## src/rtl/vga_pkg.sv

```systemverilog
// Shared QQVGA framebuffer constants, types and the checkerboard helper.
package vga_pkg;

    localparam int QQVGA_H_RES   = 160;
    localparam int QQVGA_V_RES   = 120;
    localparam int FB_ADDR_WIDTH = 15;

    typedef logic [FB_ADDR_WIDTH-1:0] fb_addr_t;

    typedef enum logic [0:0] {
        IDLE = 1'b0,
        FILL = 1'b1
    } filler_state_t;

    // Checkerboard colour for one pixel, given the cell-select bits of x and y
    // and the frame polarity. Cell (0,0) is lit when the phase is 0.
    function automatic logic checker_pixel(input logic x_cell,
                                           input logic y_cell,
                                           input logic phase);
        return ~(x_cell ^ y_cell ^ phase);
    endfunction

endpackage

```

## src/rtl/filler_if.sv

```systemverilog
// Framebuffer write port: write enable, linear address and pixel data.
interface filler_if #(
    parameter int ADDR_WIDTH = 15
);

    logic                  we;
    logic [ADDR_WIDTH-1:0] write_addr;
    logic                  pixel;

    modport master (
        output we,
        output write_addr,
        output pixel
    );

    modport slave (
        input we,
        input write_addr,
        input pixel
    );

endinterface

```

## src/rtl/fill_xy_counter.sv

```systemverilog
// Raster position counters for the fill sweep: x, y and the linear address
// advance together so the address never needs a y*H_RES multiply.
module fill_xy_counter #(
    parameter int H_RES      = 160,
    parameter int V_RES      = 120,
    parameter int ADDR_WIDTH = 15,
    parameter int CELL_LOG2  = 3,
    parameter int X_WIDTH    = $clog2(H_RES),
    parameter int Y_WIDTH    = $clog2(V_RES)
) (
    input  logic                  clk,
    input  logic                  rst,
    input  logic                  en,
    output logic [ADDR_WIDTH-1:0] addr,
    output logic                  x_cell,
    output logic                  y_cell,
    output logic                  frame_end
);

    localparam logic [X_WIDTH-1:0] X_LAST = X_WIDTH'(H_RES - 1);
    localparam logic [Y_WIDTH-1:0] Y_LAST = Y_WIDTH'(V_RES - 1);

    logic [X_WIDTH-1:0] x;
    logic [Y_WIDTH-1:0] y;
    logic               line_end;

    // Detect the last pixel of a line and of a frame; the frame pulse only
    // fires on a cycle that actually advances the sweep.
    always_comb begin
        line_end  = (x == X_LAST);
        frame_end = en && line_end && (y == Y_LAST);
        x_cell    = x[CELL_LOG2];
        y_cell    = y[CELL_LOG2];
    end

    // Step x, wrap into the next line, and wrap the whole frame back to the
    // origin; the address follows with +1 per pixel and returns to 0 at frame end.
    always_ff @(posedge clk) begin
        if (rst) begin
            x    <= '0;
            y    <= '0;
            addr <= '0;
        end else if (en) begin
            if (line_end) begin
                x <= '0;
                if (y == Y_LAST) begin
                    y <= '0;
                end else begin
                    y <= y + 1'b1;
                end
            end else begin
                x <= x + 1'b1;
            end

            if (frame_end) begin
                addr <= '0;
            end else begin
                addr <= addr + 1'b1;
            end
        end
    end

endmodule

```

## src/rtl/filler.sv

```systemverilog
// Framebuffer fill engine: sweeps every QQVGA pixel continuously, writing an
// 8x8 checkerboard whose polarity flips after each complete frame.
module filler
    import vga_pkg::*;
#(
    parameter int ADDR_WIDTH = FB_ADDR_WIDTH,
    parameter int H_RES      = QQVGA_H_RES,
    parameter int V_RES      = QQVGA_V_RES,
    parameter int CELL_LOG2  = 3
) (
    input  logic     clk_25,
    input  logic     reset_n,
    filler_if.master fb
);

    filler_state_t         state;
    filler_state_t         next_state;
    logic                  advance;
    logic                  phase;
    logic [ADDR_WIDTH-1:0] cur_addr;
    logic                  x_cell;
    logic                  y_cell;
    logic                  frame_end;

    // Next-state logic: reset (active high despite the name) forces IDLE,
    // otherwise the engine enters FILL and stays there.
    always_comb begin
        next_state = state;
        case (state)
            IDLE:    next_state = FILL;
            FILL:    next_state = FILL;
            default: next_state = IDLE;
        endcase
        if (reset_n) begin
            next_state = IDLE;
        end
        advance = (next_state == FILL);
    end

    // State register.
    always_ff @(posedge clk_25) begin
        if (reset_n) begin
            state <= IDLE;
        end else begin
            state <= next_state;
        end
    end

    fill_xy_counter #(
        .H_RES     (H_RES),
        .V_RES     (V_RES),
        .ADDR_WIDTH(ADDR_WIDTH),
        .CELL_LOG2 (CELL_LOG2)
    ) u_counter (
        .clk      (clk_25),
        .rst      (reset_n),
        .en       (advance),
        .addr     (cur_addr),
        .x_cell   (x_cell),
        .y_cell   (y_cell),
        .frame_end(frame_end)
    );

    // Frame polarity flips once the last pixel of a frame has been written.
    always_ff @(posedge clk_25) begin
        if (reset_n) begin
            phase <= 1'b0;
        end else if (frame_end) begin
            phase <= ~phase;
        end
    end

    // Registered write port: present the current pixel, so the first write
    // after reset release carries address 0 with no extra pipeline cycle.
    always_ff @(posedge clk_25) begin
        if (reset_n) begin
            fb.we         <= 1'b0;
            fb.write_addr <= '0;
            fb.pixel      <= 1'b0;
        end else begin
            fb.we         <= advance;
            fb.write_addr <= cur_addr;
            fb.pixel      <= checker_pixel(x_cell, y_cell, phase);
        end
    end

endmodule

```

## src/flat_wrapper.sv

```systemverilog
// flat-port wrapper written by rule: the top's interface ports become plain ports
module filler_flat import vga_pkg::*;
#(
    parameter int ADDR_WIDTH = FB_ADDR_WIDTH,
    parameter int H_RES      = QQVGA_H_RES,
    parameter int V_RES      = QQVGA_V_RES,
    parameter int CELL_LOG2  = 3
)
  (clk_25, reset_n, fb_we, fb_write_addr, fb_pixel);
  filler_if #(.ADDR_WIDTH(ADDR_WIDTH)) fb_i ();
  input  logic clk_25;
  input  logic reset_n;
  output wire logic [$bits(fb_i.we)-1:0] fb_we;
  output wire logic [$bits(fb_i.write_addr)-1:0] fb_write_addr;
  output wire logic [$bits(fb_i.pixel)-1:0] fb_pixel;
  assign fb_we = fb_i.we;
  assign fb_write_addr = fb_i.write_addr;
  assign fb_pixel = fb_i.pixel;
  filler #(.ADDR_WIDTH(ADDR_WIDTH), .H_RES(H_RES), .V_RES(V_RES), .CELL_LOG2(CELL_LOG2)) u_core (.clk_25(clk_25), .reset_n(reset_n), .fb(fb_i));
endmodule
```

## config.mk

```make
export PLATFORM = asap7
export DESIGN_NAME = filler_flat
export DESIGN_NICKNAME = d
export VERILOG_FILES = /design/src/rtl/vga_pkg.sv /design/src/rtl/filler_if.sv /design/src/rtl/fill_xy_counter.sv /design/src/rtl/filler.sv /design/src/flat_wrapper.sv
export SDC_FILE = /design/constraint.sdc
export NUM_CORES = 1
export LEC_CHECK = 0
export ABC_AREA = 1
export CORE_ASPECT_RATIO = 0.75
export CORE_UTILIZATION = 35
export CORNER = BC
export CTS_CLUSTER_DIAMETER = 15
export DETAILED_ROUTE_END_ITERATION = 8
export DONT_BUFFER_PORTS = 1
export PLACE_DENSITY = 0.57
export SKIP_LAST_GASP = 1
export SYNTH_ARGS = -nofsm -noshare
export SYNTH_HDL_FRONTEND = slang
export SYNTH_HIERARCHICAL = 1
export SYNTH_MINIMUM_KEEP_SIZE = 0
export SYNTH_SLANG_ARGS = --single-unit
```

## constraint.sdc

```tcl
# times in ps, capacitances in fF
create_clock -name clk_25 -period 160 [get_ports clk_25]
set_input_delay 0 -clock clk_25 [delete_from_list [all_inputs] [get_ports clk_25]]
set_output_delay 0 -clock clk_25 [all_outputs]
set_load 0.5 [all_outputs]
```

==> results of run 1 <==
==> placed cells by master (no fill, tap or decap) <==
cell type  synthesis  routed
OR2x2              2       2
XNOR2x2            1       1
AND2x2            10      10
AO21x1             3       3
BUFx4              0       5
BUFx6f             2       1
NOR2x2             2       2
NOR3x2             1       1
INVx1             52      52
NOR2x1            26      26
NAND3x1            5       5
NAND2x2            2       2
XOR2x2             2       2
OR4x1              8       8
AND4x1             1       1
OA21x2             1       1
OA211x2            1       1
BUFx2              2       5
AOI211x1           2       2
BUFx24             0       1
INVx3              1       1
DFFHQNx1          48      48
INVx5              1       1
AND3x1            13      13
AND2x4             9       9
AOI21x1            7       7
OAI21x1            8       8
XOR2x1             1       1
BUFx3              0      31
INVx2              1       1
NAND2x1           35      35
BUFx12             0       1
NOR3x1             6       6
==> worst reg2reg max path, stage delays in order (launching register included) <==
cell	delay (ps)
DFFHQNx1	42
INVx1	13
NAND2x1	16
NOR3x1	18
AOI21x1	19
BUFx3	21
AND3x1	19
==> power groups by stage <==
stage | sequential, uW | clock (uW) | combinational (uW)
after floorplan | 479 | 0 | 36.5
after global placement | 478 | 0 | 43.1
after detailed placement | 478 | 0 | 43.1
after CTS | 460 | 354 | 47.2
after global routing | 460 | 367 | 49.2
final | 460 | 349 | 46.4
==> how the worst min path moves through the flow <==
stage,from,to,cells after the start
after global routing,reset_n,u_core/fb.write_addr[0],5
after detailed placement,reset_n,u_core/fb.we,1
after CTS,reset_n,u_core/fb.write_addr[1],5
after global placement,reset_n,u_core/fb.we,1
final,reset_n,u_core/fb.write_addr[0],5
after floorplan,reset_n,u_core/fb.we,1
==> cell usage after synthesis (2+ instances only) <==
| master | count | area share |
|---|---|---|
| BUFx6f | 2 | 0.0089 |
| AND3x1 | 13 | 0.035 |
| OR4x1 | 8 | 0.025 |
| AOI211x1 | 2 | 0.011 |
| DFFHQNx1 | 48 | 0.43 |
| AO21x1 | 3 | 0.0080 |
| BUFx2 | 2 | 0.0044 |
| AND2x2 | 10 | 0.027 |
| OR2x2 | 2 | 0.0053 |
| NOR2x1 | 26 | 0.069 |
| NAND3x1 | 5 | 0.024 |
| NOR3x1 | 6 | 0.029 |
| NAND2x1 | 35 | 0.093 |
| XOR2x2 | 2 | 0.0098 |
| NOR2x2 | 2 | 0.0089 |
| AOI21x1 | 7 | 0.025 |
| AND2x4 | 9 | 0.040 |
| INVx1 | 52 | 0.069 |
| NAND2x2 | 2 | 0.0089 |
| OAI21x1 | 8 | 0.028 |
==> registers in the layout (all words and copies together) (netlist names) <==
name	flops
u_core/fb.pixel	1
u_core/fb.we	1
u_core/fb.write_addr	15
u_core/phase	1
u_core/u_counter/addr	15
u_core/u_counter/x	8
u_core/u_counter/y	7
==> cells by family after synthesis <==
kind of cell	share of synthesized area
compound gates	0.07860
simple gates	0.3774
flops	0.4263
xor+xnor	0.01998
buf+inv	0.09769
==> stage by stage <==
| stage | cells | setup TNS [ps] | total power [uW] |
|---|---|---|---|
| global placement | 340 | 0 | 521.0 |
| CTS | 352 | 0 | 861.1 |
| global route | 353 | 0 | 876.0 |
| finish | 353 | 0 | 855.0 |
| floorplan | 254 | -159.2 | 515.5 |
| detailed placement | 340 | 0 | 521.2 |
==> area by class of cell <==
class / count / share of cell area
Sequential cell: 48 / 0.3656
Clock buffer: 7 / 0.03085
Timing Repair Buffer: 37 / 0.08416
Multi-Input combinational cell: 146 / 0.4082
Tap cell: 60 / 0.04570
Inverter: 55 / 0.06550
==> layer usage <==
layer | part of all wire | wire length [um] | vias to the layer above
M4 | 0.040 | 19 | 17
M5 | 0.028 | 13 | 0
M3 | 0.44 | 207 | 38
M1 | - | - | 843
M6 | 0 | 0 | 0
M2 | 0.49 | 230 | 986
M7 | 0 | 0 | -
==> timing repair <==
item	in CTS	in global routing
hold endpoints to repair	47	0
setup buffers	0	1
endpoints found under the setup margin	0	8
hold buffers	5	0
==> impl_metrics.py, run 1 <==
metrics = {
    "pwr": {
        "pwr-share-comb": 0.054,
        "powerDensity_nw_per_um2": 22330,
        "p_int_uw": 675.7,
        "vdd_ir_drop_max_v": 0.009953,
        "swShare": 0.2097,
        "p_leak_uw": 0.02454,
        "clockPowerShare": 0.408,
        "power_frac_seq": 0.538,
        "p_switching_uw": 179.3,
    },
    "die": {
        "io_pins": 19,
        "rows": 30,
        "initial_core_util": 0.3644,
        "core_um2": 90.10,
        "die_w_um": 13.18,
        "die_area_um2": 137.0,
        "die_height_um": 10.39,
    },
    "flow_run": {
        "max_cap_violations": 0,
    },
    "grt": {
        "m3_usage": 0.08309,
        "grt_pass1_vias": 1850,
        "grt_use_total": 0.04519,
        "grt_overflow": 0,
        "gr-usage-m4": 0.01840,
        "busiest_layer": "M2",
        "grt_use_m2": 0.1045,
        "grt_pass1_wl_um": 798,
        "grt_start_max_net_pins": 16,
    },
    "timing": {
        "period_needed_ps": 155.0,
        "fin_worst_skew_ps": 3.075,
        "setup_ws_ps": 5.007,
        "rsz0062_at_grt": "no",
        "hold_viol": 0,
        "drv_slew": 0,
        "relSlewSlack": 0.7344,
        "holdWs_ps": 12.42,
        "max_clock_freq_ghz": 6.452,
        "setup_viol": 0,
        "fin_crit_sh": 0.9687,
        "worstMarginPinSlew_ps": 84.98,
    },
    "yosys": {
        "ys_types": 30,
        "synth_seq_cells": 48,
        "netlist_area_um2": 32.83,
        "avgSynthCellArea_um2": 0.1293,
        "ys.flop_type": "DFFHQNx1",
        "synth-warning-count": 34,
        "synthCells": 254,
        "synth-async-reset-ratio": 0,
        "yosysSeqAreaShare": 0.4263,
        "synth_nets": 256,
    },
    "setup_path": {
        "crit_cells": 6,
        "crit_end": "u_core/u_counter/addr[1]",
        "critPathLaunchType": "flop",
        "ff2ff_setup_slack_ps": 5,
        "crit_path_max_incr_delay_ps": 42,
        "path_max_fanout": 5,
        "cp_top_family": "simple AND/OR/NAND/NOR gates",
        "cp-startpoint": "u_core/u_counter/y[4]",
        "cp.required_ps": 195,
        "r2r_start": "u_core/u_counter/y[4]",
        "crit_arrival_ps": 190,
        "crit_buf_inv": 2,
        "end_kind": "flop",
        "path_cells": "INVx1, NAND2x1, NOR3x1, AOI21x1, BUFx3, AND3x1",
        "critPathKind": "flop to flop",
        "cpMaxStageDelayCell": "DFFHQNx1",
        "reg2reg_to": "u_core/u_counter/addr[1]",
        "r2r_cells": 6,
    },
    "route": {
        "wirelength_um": 470,
        "drt_pass1_iterations": 2,
        "ant_nets": 0,
        "drtIter0Drc": 43,
        "vias_per_cell": 5.337,
        "wl_per_cell_um": 1.331,
        "num_vias": 1884,
        "drc": 0,
    },
    "place": {
        "place_congestion": 0.5243,
        "hpwl_um": 366,
        "port_buffers": 0,
        "pre_cts_slack_ps": 0.4806,
        "place_area_um2": 36.65,
    },
    "layout": {
        "filler_cell_count": 461,
        "design_area_um2": 38.29,
        "antenna_cells": 0,
        "utilization": 0.4249,
        "syn_to_final_growth_pct": 16.61,
        "seq_area_um2": 14.00,
        "multi_input_area_um2": 15.63,
        "nNetsFinal": 295,
        "layout-drive-gt1-share": 0.2662,
    },
    "clock_tree": {
        "ctsResizeCount": 0,
        "numCtsBuffers": 5,
        "clock-sinks": 48,
        "cts_tree": "built",
        "root_buffer": "BUFx4",
        "clk_pin_slew_worst_paths_ps": 21,
        "insertion_delay_ps": 43,
        "cts_max_path_buffers": 2,
        "cts_max_level": 2,
    },
    "run_status": {
        "outcome": "completed",
    },
    "worst_hold_path": {
        "timing.hold.worst.class": "input port to flop",
    },
}
Note: power is estimated with default switching activity, not from simulation.
==> run 2: changes to the inputs <==
--- a/config.mk
+++ b/config.mk
@@ -7,12 +7,12 @@
 export LEC_CHECK = 0
 export ABC_AREA = 1
 export CORE_ASPECT_RATIO = 0.75
-export CORE_UTILIZATION = 35
+export CORE_UTILIZATION = 50
 export CORNER = BC
 export CTS_CLUSTER_DIAMETER = 15
 export DETAILED_ROUTE_END_ITERATION = 8
 export DONT_BUFFER_PORTS = 1
-export PLACE_DENSITY = 0.57
+export PLACE_DENSITY = 0.74
 export SKIP_LAST_GASP = 1
 export SYNTH_ARGS = -nofsm -noshare
 export SYNTH_HDL_FRONTEND = slang
==> constraint.sdc (replaced) <==
# times in ps, capacitances in fF
create_clock -name clk_25 -period 125 [get_ports clk_25]
set_input_delay 0 -clock clk_25 [delete_from_list [all_inputs] [get_ports clk_25]]
set_output_delay 0 -clock clk_25 [all_outputs]
set_load 0.5 [all_outputs]
==> impl_metrics.py, run 2 (synthesized netlist as in run 1, its figures left out) <==
metrics = {
    "layout": {
        "final_cells": 383,
        "design_area_um2": 41.51,
        "antenna_cells": 0,
        "utilization": 0.6621,
        "top_regs": "u_core/fb.write_addr x15, u_core/u_counter/addr x15, u_core/u_counter/x x8",
        "layout_common_cells": "BUFx3 (64), INVx1 (49), DFFHQNx1 (48), NAND2x1 (31), NOR2x1 (24)",
        "layout-drive-gt1-share": 0.3844,
        "filler_cell_count": 342,
        "nNetsFinal": 335,
        "layout.cells.most_common": "BUFx3",
        "syn_to_final_growth_pct": 26.42,
    },
    "worst_hold_path": {
        "timing.hold.worst.class": "input port to flop",
        "worstHoldStart": "reset_n",
    },
    "die": {
        "io_pins": 19,
        "rows": 25,
        "initial_core_util": 0.5237,
        "die_w_um": 11.36,
        "core_um2": 62.69,
        "die_area_um2": 102.4,
        "die_height_um": 9.018,
    },
    "timing": {
        "drv_slew": 0,
        "relSlewSlack": 0.8011,
        "period_needed_ps": 159.6,
        "setup_viol": 28,
        "setup_ws_ps": -34.61,
        "worstMarginPinSlew_ps": 63.66,
        "holdWs_ps": -40.02,
        "rsz0062_at_grt": "yes",
        "fin_worst_skew_ps": 3.993,
        "fin_crit_sh": 1.277,
        "max_clock_freq_ghz": 6.265,
        "hold_viol": 23,
        "fin_tns_setup_ps": -743.1,
    },
    "run_status": {
        "outcome": "finished with violations",
        "violations": "negative hold slack, negative setup slack",
    },
    "setup_path": {
        "end_kind": "flop",
        "crit_arrival_ps": 189,
        "r2r_start": "u_core/u_counter/x[0]",
        "path_max_fanout": 5,
        "critPathLaunchType": "flop",
        "cp-startpoint": "u_core/u_counter/x[0]",
        "cp.required_ps": 154,
        "critPathKind": "flop to flop",
    },
    "pwr": {
        "power_frac_seq": 0.618,
        "p_total_uw": 953.9,
        "p_switching_uw": 219.6,
        "p_int_uw": 734.3,
        "powerDensity_nw_per_um2": 22980,
        "clockPowerShare": 0.312,
        "vdd_ir_drop_max_v": 0.007720,
        "swShare": 0.2302,
        "p_leak_uw": 0.02918,
        "pwr-share-comb": 0.070,
    },
    "grt": {
        "grt_pass1_vias": 1996,
        "grt_pass1_wl_um": 844,
        "grt_use_total": 0.06583,
        "grt_start_max_net_pins": 16,
        "grt_overflow": 0,
    },
    "clock_tree": {
        "root_buffer": "BUFx2",
        "clk_pin_slew_worst_paths_ps": 31,
        "cts_max_path_buffers": 2,
        "insertion_delay_ps": 41,
        "clock-sinks": 48,
        "cts_max_level": 2,
        "numCtsBuffers": 5,
        "cts_tree": "built",
        "postCtsHoldBufs": 11,
    },
    "route": {
        "drt_pass1_iterations": 3,
        "num_vias": 2114,
        "wl_per_cell_um": 1.334,
        "ant_nets": 0,
        "drtIter0Drc": 20,
        "wirelength_um": 511,
        "drc": 0,
        "vias_per_cell": 5.520,
    },
    "place": {
        "port_buffers": 0,
        "hpwl_um": 382.7,
        "place_congestion": 0.5131,
        "dp.cells": 357,
        "place_area_um2": 38.78,
    },
    "flow_run": {
        "max_cap_violations": 0,
    },
}
## run 2: cell types whose count changed in the layout (fill, tap and decap cells not counted), moves of 2 or more
cell     delta
INVx1       -3
NAND2x2     +4
BUFx3      +33
NOR2x1      -2
INVx2       +2
BUFx2      +12
NOR2x2      +2
BUFx4       -5
NAND2x1     -4
## run 2: what timing repair did
action | 4_1_cts | 5_1_grt
pin swaps | 15 | 11
resized for setup | 2 | 10
endpoints found under the setup margin | 29 | 31
endpoints found under the hold margin | 47 | 23
setup buffers | 8 | 0
## run 2: worst max-delay path, cell delays in order, from the launching register on
cell and delay [ps]:
DFFHQNx1 49, NOR2x2 11, NAND2x2 14, NOR3x2 16, BUFx6f 21, NAND2x2 12, NOR2x2 12, NOR3x1 10
## run 2: area by class of cell
class | count | area [um^2] | area share
clock buffer | 7 | 0.6707 | 0.01616
inverter | 55 | 2.581 | 0.06217
multi-input combinational | 146 | 16.11 | 0.3881
sequential | 48 | 14.00 | 0.3372
tap | 50 | 1.458 | 0.03512
timing repair buffer | 77 | 6.692 | 0.1612
## run 2: path summary, 6_finish.rpt
check,endpoint,slack [ps],depth (start not counted)
setup / recovery,u_core/u_counter/y[4],-35,7
hold / removal,u_core/phase,-40,2
setup reg to reg,u_core/u_counter/y[4],-35,7
hold reg to reg,u_core/fb.write_addr[11],48,2
## run 2: layer usage
layer  track usage  wire (um)
M5         0.01190          8
M2          0.1582        233
M3          0.1271        231
M7               0          0
M4         0.02218         37
M6               0          0
## run 2: metrics by stage
stage | setup WS, ps | hold slack (ps)
finish | -34.61 | -40.02
global route | -40.68 | -42.19
CTS | -32.75 | -39.80
detailed placement | -34.85 | -4.452
global placement | -32.52 | -4.611
floorplan | -48.42 | -5.744
## run 2: power groups by stage
stage               clock network, uW  logic, uW  registers, uW
detailed placement                  0       57.2            612
finish                            298       66.7            589
floorplan                           0       46.7            613
CTS                               299       66.8            589
global placement                    0       57.0            612
global route                      312       69.6            590
==> run 3: changes to the inputs <==
--- a/config.mk
+++ b/config.mk
@@ -6,13 +6,15 @@
 export NUM_CORES = 1
 export LEC_CHECK = 0
 export ABC_AREA = 1
+export CELL_PAD_IN_SITES_DETAIL_PLACEMENT = 1
+export CELL_PAD_IN_SITES_GLOBAL_PLACEMENT = 1
 export CORE_ASPECT_RATIO = 0.75
-export CORE_UTILIZATION = 50
+export CORE_UTILIZATION = 45
 export CORNER = BC
 export CTS_CLUSTER_DIAMETER = 15
 export DETAILED_ROUTE_END_ITERATION = 8
 export DONT_BUFFER_PORTS = 1
-export PLACE_DENSITY = 0.74
+export PLACE_DENSITY = 0.81
 export SKIP_LAST_GASP = 1
 export SYNTH_ARGS = -nofsm -noshare
 export SYNTH_HDL_FRONTEND = slang
==> constraint.sdc (replaced) <==
# times in ps, capacitances in fF
create_clock -name clk_25 -period 137 [get_ports clk_25]
set_input_delay 0 -clock clk_25 [delete_from_list [all_inputs] [get_ports clk_25]]
set_output_delay 0 -clock clk_25 [all_outputs]
set_load 0.5 [all_outputs]
==> impl_metrics.py, run 3 (synthesized netlist as in run 1, its figures left out) <==
metrics = {
    "route": {
        "wl_m3_um": 302,
        "wl_m2_um": 244,
        "drt_pass1_iterations": 2,
        "wl_per_cell_um": 1.542,
        "drtIter0Drc": 22,
        "top_layer": "M5",
        "drc": 0,
        "m4_length_um": 38,
        "ant_nets": 0,
        "num_vias": 2210,
        "vias_per_cell": 5.681,
        "wirelength_um": 600,
    },
    "layout": {
        "layout.cells.most_common": "BUFx3",
        "utilization": 0.5853,
        "antenna_cells": 0,
        "top_regs": "u_core/fb.write_addr x15, u_core/u_counter/addr x15, u_core/u_counter/x x8",
        "design_area_um2": 41.93,
        "seq_area_um2": 14.00,
        "final_cells": 389,
        "nNetsFinal": 337,
        "layout-drive-gt1-share": 0.3910,
        "layout_common_cells": "BUFx3 (60), INVx1 (51), DFFHQNx1 (48), NAND2x1 (28), NOR2x1 (24)",
        "multi_input_area_um2": 16.29,
        "filler_cell_count": 547,
        "syn_to_final_growth_pct": 27.71,
    },
    "pwr": {
        "clockPowerShare": 0.313,
        "p_switching_uw": 204.4,
        "powerDensity_nw_per_um2": 20890,
        "vdd_ir_drop_max_v": 0.005549,
        "power_frac_seq": 0.614,
        "p_leak_uw": 0.02933,
        "swShare": 0.2334,
        "pwr-share-comb": 0.073,
        "p_int_uw": 671.5,
    },
    "place": {
        "port_buffers": 0,
        "hpwl_um": 435.5,
        "dp.cells": 357,
        "place_congestion": 0.5417,
        "place_area_um2": 38.55,
    },
    "grt": {
        "grt_pass1_vias": 2221,
        "grt_start_max_net_pins": 14,
        "grt_overflow": 0,
        "grt_pass1_wl_um": 983,
        "grt_use_total": 0.07000,
    },
    "die": {
        "die_height_um": 9.397,
        "initial_core_util": 0.4583,
        "die_w_um": 11.86,
        "core_um2": 71.65,
        "rows": 27,
        "die_area_um2": 111.5,
        "io_pins": 19,
    },
    "run_status": {
        "outcome": "finished with violations",
        "violations": "negative setup slack",
    },
    "flow_run": {
        "max_cap_violations": 0,
    },
    "clock_tree": {
        "numCtsBuffers": 5,
        "insertion_delay_ps": 42,
        "root_buffer": "BUFx2",
        "cts_max_path_buffers": 2,
        "clock-sinks": 48,
        "clk_pin_slew_worst_paths_ps": 30,
        "cts_max_level": 2,
        "cts_tree": "built",
    },
    "timing": {
        "max_clock_freq_ghz": 6.309,
        "worstMarginPinSlew_ps": 41.93,
        "drv_slew": 0,
        "fin_crit_sh": 1.157,
        "setup_ws_ps": -21.50,
        "hold_viol": 0,
        "relSlewSlack": 0.8690,
        "period_needed_ps": 158.5,
        "rsz0062_at_grt": "yes",
        "setup_viol": 28,
        "fin_worst_skew_ps": 4.017,
    },
    "setup_path": {
        "cp-startpoint": "u_core/u_counter/x[1]",
        "cp.required_ps": 168,
        "critPathLaunchType": "flop",
        "crit_arrival_ps": 190,
        "critPathKind": "flop to flop",
        "r2r_start": "u_core/u_counter/x[1]",
        "end_kind": "flop",
        "path_max_fanout": 6,
    },
    "worst_hold_path": {
        "worstHoldStart": "reset_n",
        "timing.hold.worst.class": "input port to flop",
    },
}
## run 3: cell count changes in the layout (fill, tap and decap cells not counted)
cell     change
BUFx2        +5
BUFx3        -4
NAND2x1      -3
NAND2x2      +3
INVx1        +2
INVx2        -2
BUFx6f       +1
## run 3: through the flow
step	setup TNS, ps	setup WS (ps)	hold WS [ps]	power (uW)
6_report	-450.7	-21.50	3.187	875.9
5_1_grt	-613.4	-28.00	1.233	899.2
2_1_floorplan	-688.9	-36.54	-5.744	602.0
4_1_cts	-446.5	-21.21	0.9763	875.4
3_3_place_gp	-417.4	-20.45	-4.563	609.0
3_5_place_dp	-474.7	-23.83	-4.244	609.9
## run 3: power by group through the flow
stage | Clock [uW] | Combinational (uW) | Sequential [uW]
2_1_floorplan | 0 | 42.6 | 559
6_report | 274 | 64.2 | 538
5_1_grt | 293 | 67.4 | 538
3_3_place_gp | 0 | 50.8 | 558
4_1_cts | 275 | 62.6 | 538
3_5_place_dp | 0 | 51.5 | 558
## run 3: layout make-up
cell class	instances	share of cell area
Timing Repair Buffer	79	0.1634
Multi-Input combinational cell	146	0.3884
Clock buffer	7	0.01599
Inverter	55	0.06085
Sequential cell	48	0.3338
Tap cell	54	0.03755
## run 3: path summary, 6_finish.rpt
path / endpoint / slack (ps) / cells past startpoint
worst max-delay path: u_core/u_counter/y[4] / -22 / 7
worst min-delay path: u_core/fb.write_addr[2] / 3 / 4
worst max register to register: u_core/u_counter/y[4] / -22 / 7
worst min register to register: u_core/fb.pixel / 46 / 2
## run 3: timing repair
action | CTS | global route
gates resized for setup | 11 | 2
pin swaps | 21 | 21
hold buffers | 16 | 0
endpoints found under the hold margin | 47 | 0
endpoints found under the setup margin | 28 | 28
setup buffers | 5 | 5
## run 3: worst max-delay path: stages (launching register included)
cell      delay (ps)
DFFHQNx1          48
NOR2x2            13
NAND2x2           12
NOR3x2            17
BUFx6f            21
NAND2x2           14
NOR2x2            10
NOR3x1            10
## run 3: metal layers
layer,up-vias,GRT usage
M1,926,-
M2,1184,0.1532
M3,83,0.1429
M4,17,0.02160
M5,0,0.02248
M6,0,0
M7,-,0
